**src/rtl/param_accu_hs_if.sv**
```systemverilog
// ============================================================================
// Module      : param_accu_hs_if
// Description : Valid/ready stream bundle for param_accu_hs (sample in, sum out).
//               ACCU_FLUSH_EN adds the last_in / cnt_out pair.
// Revision    : 1.0 - initial release
// ============================================================================
`default_nettype none

interface param_accu_hs_if #(
    parameter int DATA_W  = 8,
    parameter int ACC_NUM = 4
) ();
    localparam int OUT_W = DATA_W + $clog2(ACC_NUM);

    logic [DATA_W-1:0] data_in;
    logic              valid_in;
    logic              ready_in;
    logic [OUT_W-1:0]  data_out;
    logic              valid_out;
    logic              ready_out;
`ifdef ACCU_FLUSH_EN
    localparam int CNT_W = $clog2(ACC_NUM) + 1;
    logic              last_in;
    logic [CNT_W-1:0]  cnt_out;
`endif

    // Producer/consumer side that surrounds the accumulator
    modport master (
`ifdef ACCU_FLUSH_EN
        output last_in,
        input  cnt_out,
`endif
        output data_in, valid_in, ready_out,
        input  ready_in, data_out, valid_out
    );

    modport slave (
`ifdef ACCU_FLUSH_EN
        input  last_in,
        output cnt_out,
`endif
        input  data_in, valid_in, ready_out,
        output ready_in, data_out, valid_out
    );
endinterface

`default_nettype wire

```
**src/rtl/param_accu_hs.sv**
```systemverilog
// ============================================================================
// Module      : param_accu_hs
// Description : Sums groups of ACC_NUM unsigned samples with valid/ready on both
//               sides; optional early group close via macro ACCU_FLUSH_EN.
// Revision    : 1.0 - initial release
// ============================================================================
`default_nettype none

module param_accu_hs #(
    parameter int DATA_W  = 8,
    parameter int ACC_NUM = 4
) (
    input  wire logic       clk,
    input  wire logic       rst_n,
    param_accu_hs_if.slave  bus
);
    localparam int OUT_W = DATA_W + $clog2(ACC_NUM);
    localparam int CNT_W = $clog2(ACC_NUM) + 1;
    localparam int EXT_W = OUT_W - DATA_W;

    localparam logic [CNT_W-1:0] c_cnt_last = CNT_W'(ACC_NUM - 1);
    localparam logic [CNT_W-1:0] c_cnt_one  = CNT_W'(1);

    logic [OUT_W-1:0] r_sum;
    logic [CNT_W-1:0] r_cnt;
    logic [OUT_W-1:0] r_data_out;
    logic             r_valid_out;

    logic             w_complete;
    logic             w_ready_in;
    logic             w_acc;
    logic             w_take;
    logic [OUT_W-1:0] w_sum_next;

`ifdef ACCU_FLUSH_EN
    logic [CNT_W-1:0] r_cnt_out;
    assign w_complete  = (r_cnt == c_cnt_last) || bus.last_in;
    assign bus.cnt_out = r_cnt_out;
`else
    assign w_complete  = (r_cnt == c_cnt_last);
`endif

    // Only a completing beat can stall: it needs the output register free
    assign w_ready_in = !(w_complete && r_valid_out && !bus.ready_out);
    assign w_acc      = bus.valid_in && w_ready_in;
    assign w_take     = r_valid_out && bus.ready_out;
    assign w_sum_next = r_sum + {{EXT_W{1'b0}}, bus.data_in};

    assign bus.ready_in  = w_ready_in;
    assign bus.data_out  = r_data_out;
    assign bus.valid_out = r_valid_out;

    always_ff @(posedge clk or negedge rst_n) begin
        if (!rst_n) begin
            r_sum       <= '0;
            r_cnt       <= '0;
            r_data_out  <= '0;
            r_valid_out <= 1'b0;
`ifdef ACCU_FLUSH_EN
            r_cnt_out   <= '0;
`endif
        end else begin
            if (w_take) begin
                r_valid_out <= 1'b0;
            end
            // A completing accept overrides the clear above, giving bubble-free groups
            if (w_acc) begin
                if (w_complete) begin
                    r_data_out  <= w_sum_next;
                    r_valid_out <= 1'b1;
                    r_sum       <= '0;
                    r_cnt       <= '0;
`ifdef ACCU_FLUSH_EN
                    r_cnt_out   <= r_cnt + c_cnt_one;
`endif
                end else begin
                    r_sum <= w_sum_next;
                    r_cnt <= r_cnt + c_cnt_one;
                end
            end
        end
    end
endmodule

`default_nettype wire

```
**src/flat_wrapper.sv**
```systemverilog
// flat-port wrapper written by rule: the top's interface ports become plain ports
module param_accu_hs_flat 
#(
    parameter int DATA_W  = 8,
    parameter int ACC_NUM = 4
)
  (clk, rst_n, bus_data_in, bus_valid_in, bus_ready_out, bus_ready_in, bus_data_out, bus_valid_out);
  param_accu_hs_if #(.DATA_W(DATA_W), .ACC_NUM(ACC_NUM)) bus_i ();
  input  wire logic clk;
  input  wire logic rst_n;
  input wire logic [$bits(bus_i.data_in)-1:0] bus_data_in;
  input wire logic [$bits(bus_i.valid_in)-1:0] bus_valid_in;
  input wire logic [$bits(bus_i.ready_out)-1:0] bus_ready_out;
  output wire logic [$bits(bus_i.ready_in)-1:0] bus_ready_in;
  output wire logic [$bits(bus_i.data_out)-1:0] bus_data_out;
  output wire logic [$bits(bus_i.valid_out)-1:0] bus_valid_out;
  assign bus_i.data_in = bus_data_in;
  assign bus_i.valid_in = bus_valid_in;
  assign bus_i.ready_out = bus_ready_out;
  assign bus_ready_in = bus_i.ready_in;
  assign bus_data_out = bus_i.data_out;
  assign bus_valid_out = bus_i.valid_out;
  param_accu_hs #(.DATA_W(DATA_W), .ACC_NUM(ACC_NUM)) u_core (.clk(clk), .rst_n(rst_n), .bus(bus_i));
endmodule
```
**config.mk**
```make
export PLATFORM = ihp-sg13g2
export DESIGN_NAME = param_accu_hs_flat
export DESIGN_NICKNAME = d
export VERILOG_FILES = /design/src/rtl/param_accu_hs_if.sv /design/src/rtl/param_accu_hs.sv /design/src/flat_wrapper.sv
export SDC_FILE = /design/constraint.sdc
export NUM_CORES = 1
export LEC_CHECK = 0
export ABC_AREA = 1
export BUFFER_PORTS_ARGS = -buffer_cell sg13g2_buf_2
export CAP_MARGIN = 40
export CORE_MARGIN = 20
export CORE_UTILIZATION = 45
export CTS_BUF_LIST = sg13g2_buf_8
export CTS_CLUSTER_SIZE = 8
export DETAILED_ROUTE_END_ITERATION = 10
export GPL_ROUTABILITY_DRIVEN = 1
export PLACE_DENSITY = 0.68
export SLEW_MARGIN = 20
export SYNTH_ARGS = -nofsm -noshare
export SYNTH_HDL_FRONTEND = slang
export SYNTH_SLANG_ARGS = --single-unit
export TNS_END_PERCENT = 1
```
**constraint.sdc**
```tcl
create_clock -name clk -period 1.83 [get_ports clk]
set_clock_uncertainty 0.2 [all_clocks]
set_input_delay 0.0915 -clock clk [delete_from_list [all_inputs] [get_ports clk]]
set_output_delay 0.0915 -clock clk [all_outputs]
set_load 0.1 [all_outputs]
```
==> impl_results.md, run 1 <==
- Reg2reg setup slack: 0.20 ns
- Maximum fanout along the worst path: 4
- Ant. Diodes: 0
- Syn_area_per_cell: 16.4 um^2
- Top-Level Pins: 24
- Pins over their fanout limit: 0
- Peak supply drop: 6.87 mV
- CP top delay family: simple AND/OR/NAND/NOR gates
- WHS: around 0.016 ns
- Global-route wire length before repair: slightly below 6 mm
- Unrepaired setup endpoints after global routing: no
- Max Cap Viol: 0
- Tap Cells: 0
- Layout area overhead: 19.5%
- Worst Setup Start Kind: flip-flop
- Core Rows: 17
- Initial DRC Count: 44
- Nets: 185
- Top Metal Used: Metal4
- CTS sink count: 24
- Critical path class: flip-flop to flip-flop
- Die W: 110 um
- WL final: approximately 3.6 mm
- WL Metal2: 1.88 mm
- Worst setup margin: around 0.20 ns
- Post-Syn Instances: 135
- Peak Freq: 0.612 GHz
- CP required: between 1.5 and 2 ns
- Core Area: 4470 um^2
- Most frequent cells in the layout: nand2_1, buf_2, dfrbpq_1
- Power, Total: 2510 uW
- Crit-path cells: nand2_2 -> o21ai_1 -> nand2_1 -> nand2_2 -> nand2_2 -> nand3_1 -> nand3_1 -> nand2_2 -> nand3_1 -> nand2_2 -> nand2_2 -> nand2_2 -> nand3_1 -> nand2_1
- Gr ovfl total: 0
- Outcome: finished, final reports clean
- Register area share after synthesis: 0.532
- CTS tree: done
- Synth Flop Type: dfrbpq_1
- Clock latency on the worst-skew pair: 0.14 ns
- Most used cell, CP: nand2_2
- Clock transition at path regs: 0.03 ns
- Hold Path Class: primary input to flip-flop
- Endpoints failing hold: 0
- Drt first pass iters: 3
- DRC Markers: 0
- Root Buffer: buf_8
- Pre-CTS setup slack: 0.229 ns
- Metal3 wire length: around 1.7 mm
- Clock Tree Buf Depth: 2
- Synthesis warning total: 1
- Initial Util: 0.494
- Number of library cell types mapped by synthesis: 17
- Routed wl Metal4: 30 um
- Routed length per instance: 20.6 um
- Die Y: 110 um
- Slew headroom: 0.905
- Cts bufs inserted: 5
- Routability Congestion: about 0.50
- HPWL Detailed: 2.75 mm
- Via count: 925
- CP Buf/Inv Count: 0
- Final Util: 0.590
- Tmin final: 1.63 ns
- Element type at the critical path end: flip-flop
- H-tree lvl count: 2
- Final Cycle Share: 0.893
- Die Area: around 12000 um^2
- Slowest stage delay, CP: 0.22 ns
- Antenna violations before repair: 0
- Port buffer count: 23
- Post-route ant nets: 0
- Crit path DAT: 1.46 ns
- Final TNS setup: 0 ns
- Final setup fails: 0
- Most common cell after layout, fill and taps aside: nand2_1
- Slowest library cell on the worst path: dfrbpq_1
- Via/cell ratio: 5.32
- Slew Viols, Final: 0
- Worst-Margin Slew: between 0.2 and 0.25 ns
- PwrDens: ~950 nW/um^2
- Pin count of the biggest net entering global routing: 9
- Post-Syn Area: about 2200 um^2
- Pleak: 0.131 uW
- Seq cells post-synth: 24
- Share of layout cells above drive strength 1: 0.224
- Vias in the first global route: 985
- All-Layer GR Usage: 0.0455
- Syn nets: 147
## final cells by class
class,instances,area (um^2)
Fill cell,243,1830
Sequential cell,24,1180
Multi-Input combinational cell,91,920
Timing Repair Buffer,32,301
Clock buffer,5,118
Inverter,19,105
Clock inverter,3,16.3
## sequential cells by signal (all words and copies together), names as in the netlist
signal,count
u_core.r_sum,10
u_core.bus.valid_out,1
u_core.bus.data_out,10
u_core.r_cnt,3
## metrics by stage
stage          instance area (um^2)  cells
2_1_floorplan                  2220    135
3_3_place_gp                   2450    163
3_5_place_dp                   2450    163
4_1_cts                        2640    174
5_1_grt                        2640    174
6_report                       2640    174
## logic make-up (layout without fill, tap and decap cells)
logic type,Yosys count,after routing,share of synthesized area
AO/OA/AOI/OAI,16,16,0.0674
XOR/XNOR,13,13,0.0855
buffers and inverters,20,59,0.0542
flip-flops,24,24,0.532
multiplexers,6,6,0.0493
AND/OR/NAND/NOR,56,56,0.211
## Yosys cell counts (2+ instances only)
master / n / area, um^2
nand2b_1: 2 / 18.1
xnor2_1: 5 / 72.6
nand3_1: 11 / 99.8
dfrbpq_1: 24 / 1180
nand2_2: 7 / 76.2
mux2_1: 6 / 109
nand2_1: 28 / 203
nor2_1: 4 / 29.0
inv_1: 18 / 98.0
nor2b_1: 3 / 27.2
o21ai_1: 14 / 127
xor2_1: 8 / 116
## worst register-to-register path, delay by kind of cell (launching register included)
kind / cells / stage delay [ns]
flops: 1 / 0.22
compound gates: 1 / 0.15
simple gates: 13 / 0.96
## where the power goes
part | internal (uW) | switching, uW | total (uW)
clock network | 207 | 134 | 341
registers | 1050 | 91.0 | 1140
logic | 305 | 724 | 1030
total | 1560 | 949 | 2510
## metal layers
layer   vias up  global-route usage
Metal3        2              0.0721
Metal1      524                   -
Metal2      399               0.115
Metal4        0                   0
Metal5        -                   0
## final timing paths
| path | cells after the start | end | start |
|---|---|---|---|
| setup / recovery | 14 | u_core.bus.data_out[9]$_DFFE_PN0P_ | u_core.r_sum[0]$_DFFE_PN0P_ |
| hold / removal | 4 | u_core.r_sum[0]$_DFFE_PN0P_ | bus_data_in[0] |
| setup reg to reg | 14 | u_core.bus.data_out[9]$_DFFE_PN0P_ | u_core.r_sum[0]$_DFFE_PN0P_ |
| hold reg to reg | 1 | u_core.r_cnt[2]$_DFFE_PN0P_ | u_core.r_cnt[2]$_DFFE_PN0P_ |
| max in group asynchronous | 4 | u_core.bus.data_out[1]$_DFFE_PN0P_ | rst_n |
| min in group asynchronous | 2 | u_core.r_sum[8]$_DFFE_PN0P_ | rst_n |
## repair_timing
action,in CTS,in global routing
endpoints found under the setup margin,0,0
hold buffers,3,0
setup buffers,0,0
hold endpoints to repair,10,0
gates resized for setup,0,0
No activity file was read; power rests on OpenSTA's default activity.
==> inputs of run 2 (changes only) <==
--- a/config.mk
+++ b/config.mk
@@ -10,7 +10,6 @@
 export CAP_MARGIN = 40
 export CORE_MARGIN = 20
 export CORE_UTILIZATION = 45
-export CTS_BUF_LIST = sg13g2_buf_8
 export CTS_CLUSTER_SIZE = 8
 export DETAILED_ROUTE_END_ITERATION = 10
 export GPL_ROUTABILITY_DRIVEN = 1
==> run 2 against run 1 <==
Against the previous run: register-to-register slack better by 0.03 ns; power shrank 4.1%; sequential cell count did not move; die area is the same; core utilization fell by 0.37 points; design area fell by 0.62%; first-iteration DRC count is 4.5% lower; fmax is 2.7% lower; wire length down 0.34%; count of clock-buffer cells in the layout is 3 higher; sequential power about the same; hold slack gained 0.020 ns; largest power group unchanged; highest routed layer unchanged.
==> impl_results.md, run 2 (synthesis gave the netlist of run 1 again) <==
- WL final: 3.57 mm (-0.34%)
- CTS sink count: 24 (unchanged)
- Gr ovfl total: 0 (unchanged)
- Metal3 wire length: 1.67 mm (-0.36%)
- Slew Viols, Final: 0 (unchanged)
- Final setup fails: 0 (unchanged)
- Crit path DAT: 1.56 ns (+0.10 ns)
- Die Area: 12100 um^2 (unchanged)
- Vias in the first global route: 992 (+0.71%)
- H-tree lvl count: 2 (unchanged)
- Most frequent cells in the layout: nand2_1, buf_2, dfrbpq_1
- Initial Util: 0.494 (unchanged)
- Crit path capture: u_core.bus.data_out[9]$_DFFE_PN0P_
- Drt first pass iters: 4 (+1)
- Cts bufs inserted: 5 (unchanged)
- Endpoints failing hold: 0 (unchanged)
- Share of layout cells above drive strength 1: 0.222 (-0.00255)
- Sequential cell area: 1180 um^2 (unchanged)
- Most common cell after layout, fill and taps aside: nand2_1
- Routed length per instance: 20.3 um (-1.5%)
- Die W: 110 um (unchanged)
- Worst-Margin Slew: 0.232 ns (-0.00670 ns)
- Port buffer count: 23 (unchanged)
- Antenna violations before repair: 0 (unchanged)
- Maximum fanout along the worst path: 4 (unchanged)
- Peak supply drop: 3.84 mV (-44%)
- Top-Level Pins: 24 (unchanged)
- Final TNS setup: 0 ns (unchanged)
- WL Metal2: 1.84 mm (-1.9%)
- Peak Freq: 0.595 GHz (-2.7%)
- Outcome: finished, final reports clean
- HPWL Detailed: 2.75 mm (unchanged)
- Unrepaired setup endpoints after global routing: no
- Tap Cells: 0 (unchanged)
- RR Endpoint: u_core.bus.data_out[9]$_DFFE_PN0P_
- Slew headroom: 0.908 (+0.00267)
- Post-CTS sizing: 0 (unchanged)
- Hold Path Class: primary input to flip-flop
- Die Y: 110 um (unchanged)
- Nets: 187 (+1.1%)
- Clock latency on the worst-skew pair: 0.19 ns (+0.05 ns)
- Final Cycle Share: 0.918 (+0.0244)
- Routed wl Metal4: 59 um (+97%)
- Ant. Diodes: 0 (unchanged)
- Via count: 942 (+1.8%)
- Pleak: 0.131 uW (+0.36%)
- DRC Markers: 0 (unchanged)
- Tmin final: 1.68 ns (+0.0447 ns)
- Layout area overhead: 18.7%
- Reg2reg setup slack: 0.23 ns (+0.03 ns)
- CTS tree: done
- Clock Tree Buf Depth: 2 (unchanged)
- Via/cell ratio: 5.35 (+0.68%)
- Max Cap Viol: 0 (unchanged)
- Root Buffer: buf_4
- Crit path launch: bus_data_in[0]
- Critical path class: primary input to flip-flop
- CP required: 1.71 ns (+0.05 ns)
- PwrDens: 919 nW/um^2 (-3.5%)
- Post-route ant nets: 0 (unchanged)
- Core Rows: 17 (unchanged)
- Pin count of the biggest net entering global routing: 9 (unchanged)
- Multi-input logic area: 920 um^2 (unchanged)
- Routability Congestion: 0.504 (unchanged)
- Element type at the critical path end: flip-flop
- Initial DRC Count: 42 (-4.5%)
- Clock transition at path regs: 0.05 ns (+0.02 ns)
- Global-route wire length before repair: 5.89 mm (-0.61%)
- FF-to-FF Start: u_core.r_sum[0]$_DFFE_PN0P_
- DP Area: 2450 um^2 (unchanged)
- Final Util: 0.586 (-0.00365)
- Reg2reg path depth: 14 (unchanged)
- WHS: 0.0360 ns (+0.0201 ns)
- Pins over their fanout limit: 0 (unchanged)
- Worst Setup Start Kind: primary input
- All-Layer GR Usage: 0.0442 (-0.00127)
- Fillers: 244 (+0.41%)
- Core Area: 4470 um^2 (unchanged)
- Fin area: 2620 um^2 (-0.62%)
## run 2: cell types whose count changed in the layout (fill, tap and decap cells not counted)
cell,before,now
buf_4,0,5
dlygate4sd3_1,3,4
inv_1,21,18
buf_1,6,10
buf_8,5,0
## run 2: final cells by class
class	instances	share of cell area
clock buffer	8	0.0360
timing repair buffer	34	0.124
inverter	19	0.0401
multi-input combinational	91	0.351
sequential	24	0.449
## run 2: worst min path at each step
stage                         from                                  to  slack [ns]  cells after the start
floorplan            bus_ready_out      u_core.bus.valid_out$_DFF_PN0_       -0.03                      1
global placement     bus_ready_out      u_core.bus.valid_out$_DFF_PN0_        0.04                      2
detailed placement   bus_ready_out      u_core.bus.valid_out$_DFF_PN0_        0.06                      2
CTS                 bus_data_in[7]  u_core.bus.data_out[7]$_DFFE_PN0P_        0.03                      5
global route        bus_data_in[7]  u_core.bus.data_out[7]$_DFFE_PN0P_        0.05                      5
finish              bus_data_in[6]         u_core.r_sum[6]$_DFFE_PN0P_        0.04                      4
## run 2: layer usage
metal / GRT usage / part of all wire / up-vias
Metal4: 0 / 0.017 / 0
Metal3: 0.0712 / 0.47 / 8
Metal2: 0.110 / 0.52 / 407
Metal1: - / - / 527
Metal5: 0 / 0 / -
## run 2: report_power, final
part | internal, uW | switching (uW)
Clock | 119 | 116
Combinational | 309 | 725
Sequential | 1050 | 90.7
Total | 1480 | 932
## run 2: through the flow
stage / total power (uW) / setup WS, ns / cells
3_3_place_gp: 2160 / 0.283 / 163
3_5_place_dp: 2180 / 0.229 / 163
6_report: 2410 / 0.150 / 176
4_1_cts: 2420 / 0.126 / 175
5_1_grt: 2540 / 0.0224 / 176
2_1_floorplan: 1980 / -0.123 / 135
## run 2: critical path, cell delays in order
cell	delay, ns
dlygate4sd3_1	0.35
buf_2	0.08
nand2_2	0.06
o21ai_1	0.12
nand2_1	0.08
nand2_2	0.05
nand2_2	0.05
nand3_1	0.05
nand3_1	0.12
nand2_2	0.06
nand3_1	0.15
nand2_2	0.07
nand2_2	0.07
nand2_2	0.04
nand3_1	0.08
nand2_1	0.05
## run 2: what timing repair did
item | in CTS | in global routing
hold endpoints to repair | 13 | 0
endpoints found under the setup margin | 0 | 3
setup buffers | 0 | 1
hold buffers | 4 | 0
==> inputs of run 3 (changes only) <==
--- a/config.mk
+++ b/config.mk
@@ -5,7 +5,6 @@
 export SDC_FILE = /design/constraint.sdc
 export NUM_CORES = 1
 export LEC_CHECK = 0
-export ABC_AREA = 1
 export BUFFER_PORTS_ARGS = -buffer_cell sg13g2_buf_2
 export CAP_MARGIN = 40
 export CORE_MARGIN = 20
@@ -13,7 +12,7 @@
 export CTS_CLUSTER_SIZE = 8
 export DETAILED_ROUTE_END_ITERATION = 10
 export GPL_ROUTABILITY_DRIVEN = 1
-export PLACE_DENSITY = 0.68
+export PLACE_DENSITY = 0.66
 export SLEW_MARGIN = 20
 export SYNTH_ARGS = -nofsm -noshare
 export SYNTH_HDL_FRONTEND = slang
==> run 3 against run 2 <==
Against the previous run: via count up 45%; largest cell class is now multi-input gates; non-clock buffer count up 5; setup slack better by 0.024 ns; clock power down 12%.
==> impl_results.md, run 3 <==
- Nets: 230 (+23%)
- HPWL Detailed: 3.92 mm (+42%)
- CTS tree: done
- Reg2reg setup slack: 0.29 ns (+0.06 ns)
- Clock latency on the worst-skew pair: 0.19 ns (about the same)
- Worst-Margin Slew: 0.437 ns (+0.205 ns)
- Sw frac: 0.411 (+0.0239)
- Top-Level Pins: 24 (unchanged)
- Routed wl Metal4: 173 um (+190%)
- Outcome: finished, final reports clean
- Number of library cell types mapped by synthesis: 28 (+11)
- Endpoints failing hold: 0 (unchanged)
- Slew headroom: 0.826 (-0.0818)
- Reg2reg path depth: 7 (-7)
- Register area share after synthesis: 0.431 (-0.102)
- Largest cells by area after synthesis: dfrbpq_1, o21ai_1, nand2_1
- Post-Syn Instances: 180 (+33%)
- Power, Total: 2480 uW (+3.2%)
- Ant. Diodes: 0 (unchanged)
- Post-CTS sizing: 0 (unchanged)
- WL Metal2: 2.59 mm (+41%)
- Slowest stage delay, CP: 0.36 ns (about the same)
- Most common cell after layout, fill and taps aside: nand2_1
- Antenna violations before repair: 0 (unchanged)
- Metal3 wire length: 2.18 mm (+31%)
- Routability Congestion: 0.493 (-2.1%)
- Tap Cells: 0 (unchanged)
- Element type at the critical path end: flip-flop
- Hold Path Class: primary input to flip-flop
- Pleak: 0.168 uW (+28%)
- Pint: 1460 uW (-0.86%)
- Final TNS setup: 0 ns (unchanged)
- Most frequent cells in the layout: nand2_1, o21ai_1, dfrbpq_1
- Root Buffer: buf_4
- Die Area: 13900 um^2 (+15%)
- Clock transition at path regs: 0.05 ns (about the same)
- Core Area: 5550 um^2 (+24%)
- Peak Freq: 0.604 GHz (+1.4%)
- WL final: 4.95 mm (+39%)
- Tmin final: 1.66 ns (-0.0238 ns)
- Syn nets: 192 (+31%)
- Pin count of the biggest net entering global routing: 9 (unchanged)
- Slew Viols, Final: 0 (unchanged)
- Crit path DAT: 1.52 ns (-0.04 ns)
- Via/cell ratio: 6.31 (+18%)
- Unrepaired setup endpoints after global routing: no
- Post-route ant nets: 0 (unchanged)
- Fillers: 321 (+32%)
- Post-CTS setup buffers: 0 (unchanged)
- Layout area overhead: 12.4%
- H-tree lvl count: 2 (unchanged)
- Critical path class: primary input to flip-flop
- Clock Tree Buf Depth: 2 (unchanged)
- Peak supply drop: 5.61 mV (+46%)
- Maximum fanout along the worst path: 5 (+1)
- Share of the synthesized area in the top cell type: 0.431 (-0.102)
- Worst Setup Start Kind: primary input
- Die W: 118 um (+7.1%)
- Worst setup margin: 0.174 ns (+0.0238 ns)
- Syn_area_per_cell: 15.2 um^2 (-7.3%)
- Final Cycle Share: 0.905 (-0.0130)
- Cell taking the most area after synthesis: dfrbpq_1
- Pins over their fanout limit: 0 (unchanged)
- Gr ovfl total: 0 (unchanged)
- Initial DRC Count: 95 (+130%)
- Clock power share: 0.083 (-0.015)
- # hold bufs at CTS: 4 (unchanged)
- Final setup fails: 0 (unchanged)
- RR Endpoint: u_core.r_sum[9]$_DFFE_PN0P_
- Pre-CTS setup slack: 0.314 ns (+0.0847 ns)
- DRC Markers: 0 (unchanged)
- Cts bufs inserted: 5 (unchanged)
- Port buffer count: 23 (unchanged)
- CTS sink count: 24 (unchanged)
- PwrDens: 810 nW/um^2 (-12%)
- Count leader, synth: nand2_1
- Slowest library cell on the worst path: dlygate4sd3_1
- Synthesis warning total: 1 (unchanged)
- Initial Util: 0.492 (-0.00205)
- All-Layer GR Usage: 0.0491 (+0.00494)
- Global-route wire length before repair: 7.80 mm (+32%)
- Crit path capture: u_core.bus.data_out[5]$_DFFE_PN0P_
- Via count: 1364 (+45%)
- Core Rows: 19 (+2)
- Combinational Power Share: 0.451 (+0.022)
- Post-synth top cells: nand2_1, o21ai_1, dfrbpq_1
- Seq pwr share: 0.466 (-0.007)
- Net Sw Power: 1020 uW (+9.5%)
- Drt first pass iters: 4 (unchanged)
- Max Cap Viol: 0 (unchanged)
- CP required: 1.69 ns (-0.02 ns)
- Die Y: 118 um (+7.1%)
- Crit path launch: bus_data_in[0]
- Synth Flop Type: dfrbpq_1
- FF-to-FF Start: u_core.r_sum[0]$_DFFE_PN0P_
- Seq cells post-synth: 24 (unchanged)
- Routed length per instance: 22.9 um (+13%)
- Crit-path cells: dlygate4sd3_1 -> buf_2 -> a22oi_1 -> a221oi_1 -> nor3_2 -> a21oi_1 -> xnor2_1 -> xor2_1 -> o21ai_1
- Share of layout cells above drive strength 1: 0.162 (-0.0596)
- Vias in the first global route: 1336 (+35%)
- Post-Syn Area: 2730 um^2 (+24%)
==> run 3: metrics by stage <==
| stage | area, um^2 | hold slack (ns) | std cells | util |
|---|---|---|---|---|
| floorplan | 2730 | -0.0115 | 180 | - |
| global placement | 2930 | 0.0711 | 207 | 0.528 |
| detailed placement | 2930 | 0.0749 | 207 | 0.528 |
| CTS | 3070 | 0.00757 | 216 | 0.552 |
| global route | 3070 | 0.0243 | 216 | 0.552 |
| finish | 3070 | 0.0253 | 216 | 0.552 |
==> run 3: cells by family (layout without fill, tap and decap cells) <==
logic type,after synthesis,after routing,share of synthesized area
and+or+nand+nor,72,72,0.223
AOI/OAI and AO/OA,50,50,0.191
buffers and inverters,14,50,0.0472
xor gates and xnor gates,19,19,0.101
DFF,24,24,0.431
muxes,1,1,0.00665
==> run 3: worst min-delay path by stage <==
stage / from / to / slack [ns] / cells past startpoint
floorplan: rst_n / u_core.bus.data_out[0]$_DFFE_PN0P_ / -0.01 / 0
global placement: u_core.bus.data_out[9]$_DFFE_PN0P_ / u_core.bus.data_out[9]$_DFFE_PN0P_ / 0.07 / 2
detailed placement: u_core.bus.data_out[9]$_DFFE_PN0P_ / u_core.bus.data_out[9]$_DFFE_PN0P_ / 0.07 / 2
CTS: bus_data_in[7] / u_core.r_sum[7]$_DFFE_PN0P_ / 0.008 / 3
global route: bus_data_in[7] / u_core.r_sum[7]$_DFFE_PN0P_ / 0.02 / 3
finish: bus_data_in[7] / u_core.r_sum[7]$_DFFE_PN0P_ / 0.03 / 3
==> run 3: cell type report <==
cell class	instances	area [um^2]	share of cell area
clock buffer	5	72.6	0.0237
inverter	6	32.7	0.0107
multi-input combinational	142	1420	0.464
sequential	24	1180	0.383
timing repair buffer	39	361	0.118
==> run 3: layer usage <==
layer / track usage / vias up / share of wire
Metal1: - / 708 / -
Metal2: 0.121 / 616 / 0.52
Metal3: 0.0791 / 40 / 0.44
Metal4: 0.00205 / 0 / 0.035
Metal5: 0 / - / 0
==> run 3: worst max-delay path, delay by kind of cell <==
family                    cells  cell delay, ns
AOI/OAI and AO/OA             4            0.47
buffers and inverters         2            0.46
xor gates and xnor gates      2            0.34
and+or+nand+nor               1            0.16
==> run 3: power groups by stage <==
stage	Combinational (uW)	Sequential, uW	Clock (uW)
after detailed placement	1110	1170	0
final	1120	1160	206
after CTS	1130	1160	218
after global routing	1210	1180	234
after global placement	1090	1150	0
after floorplan	594	1470	0
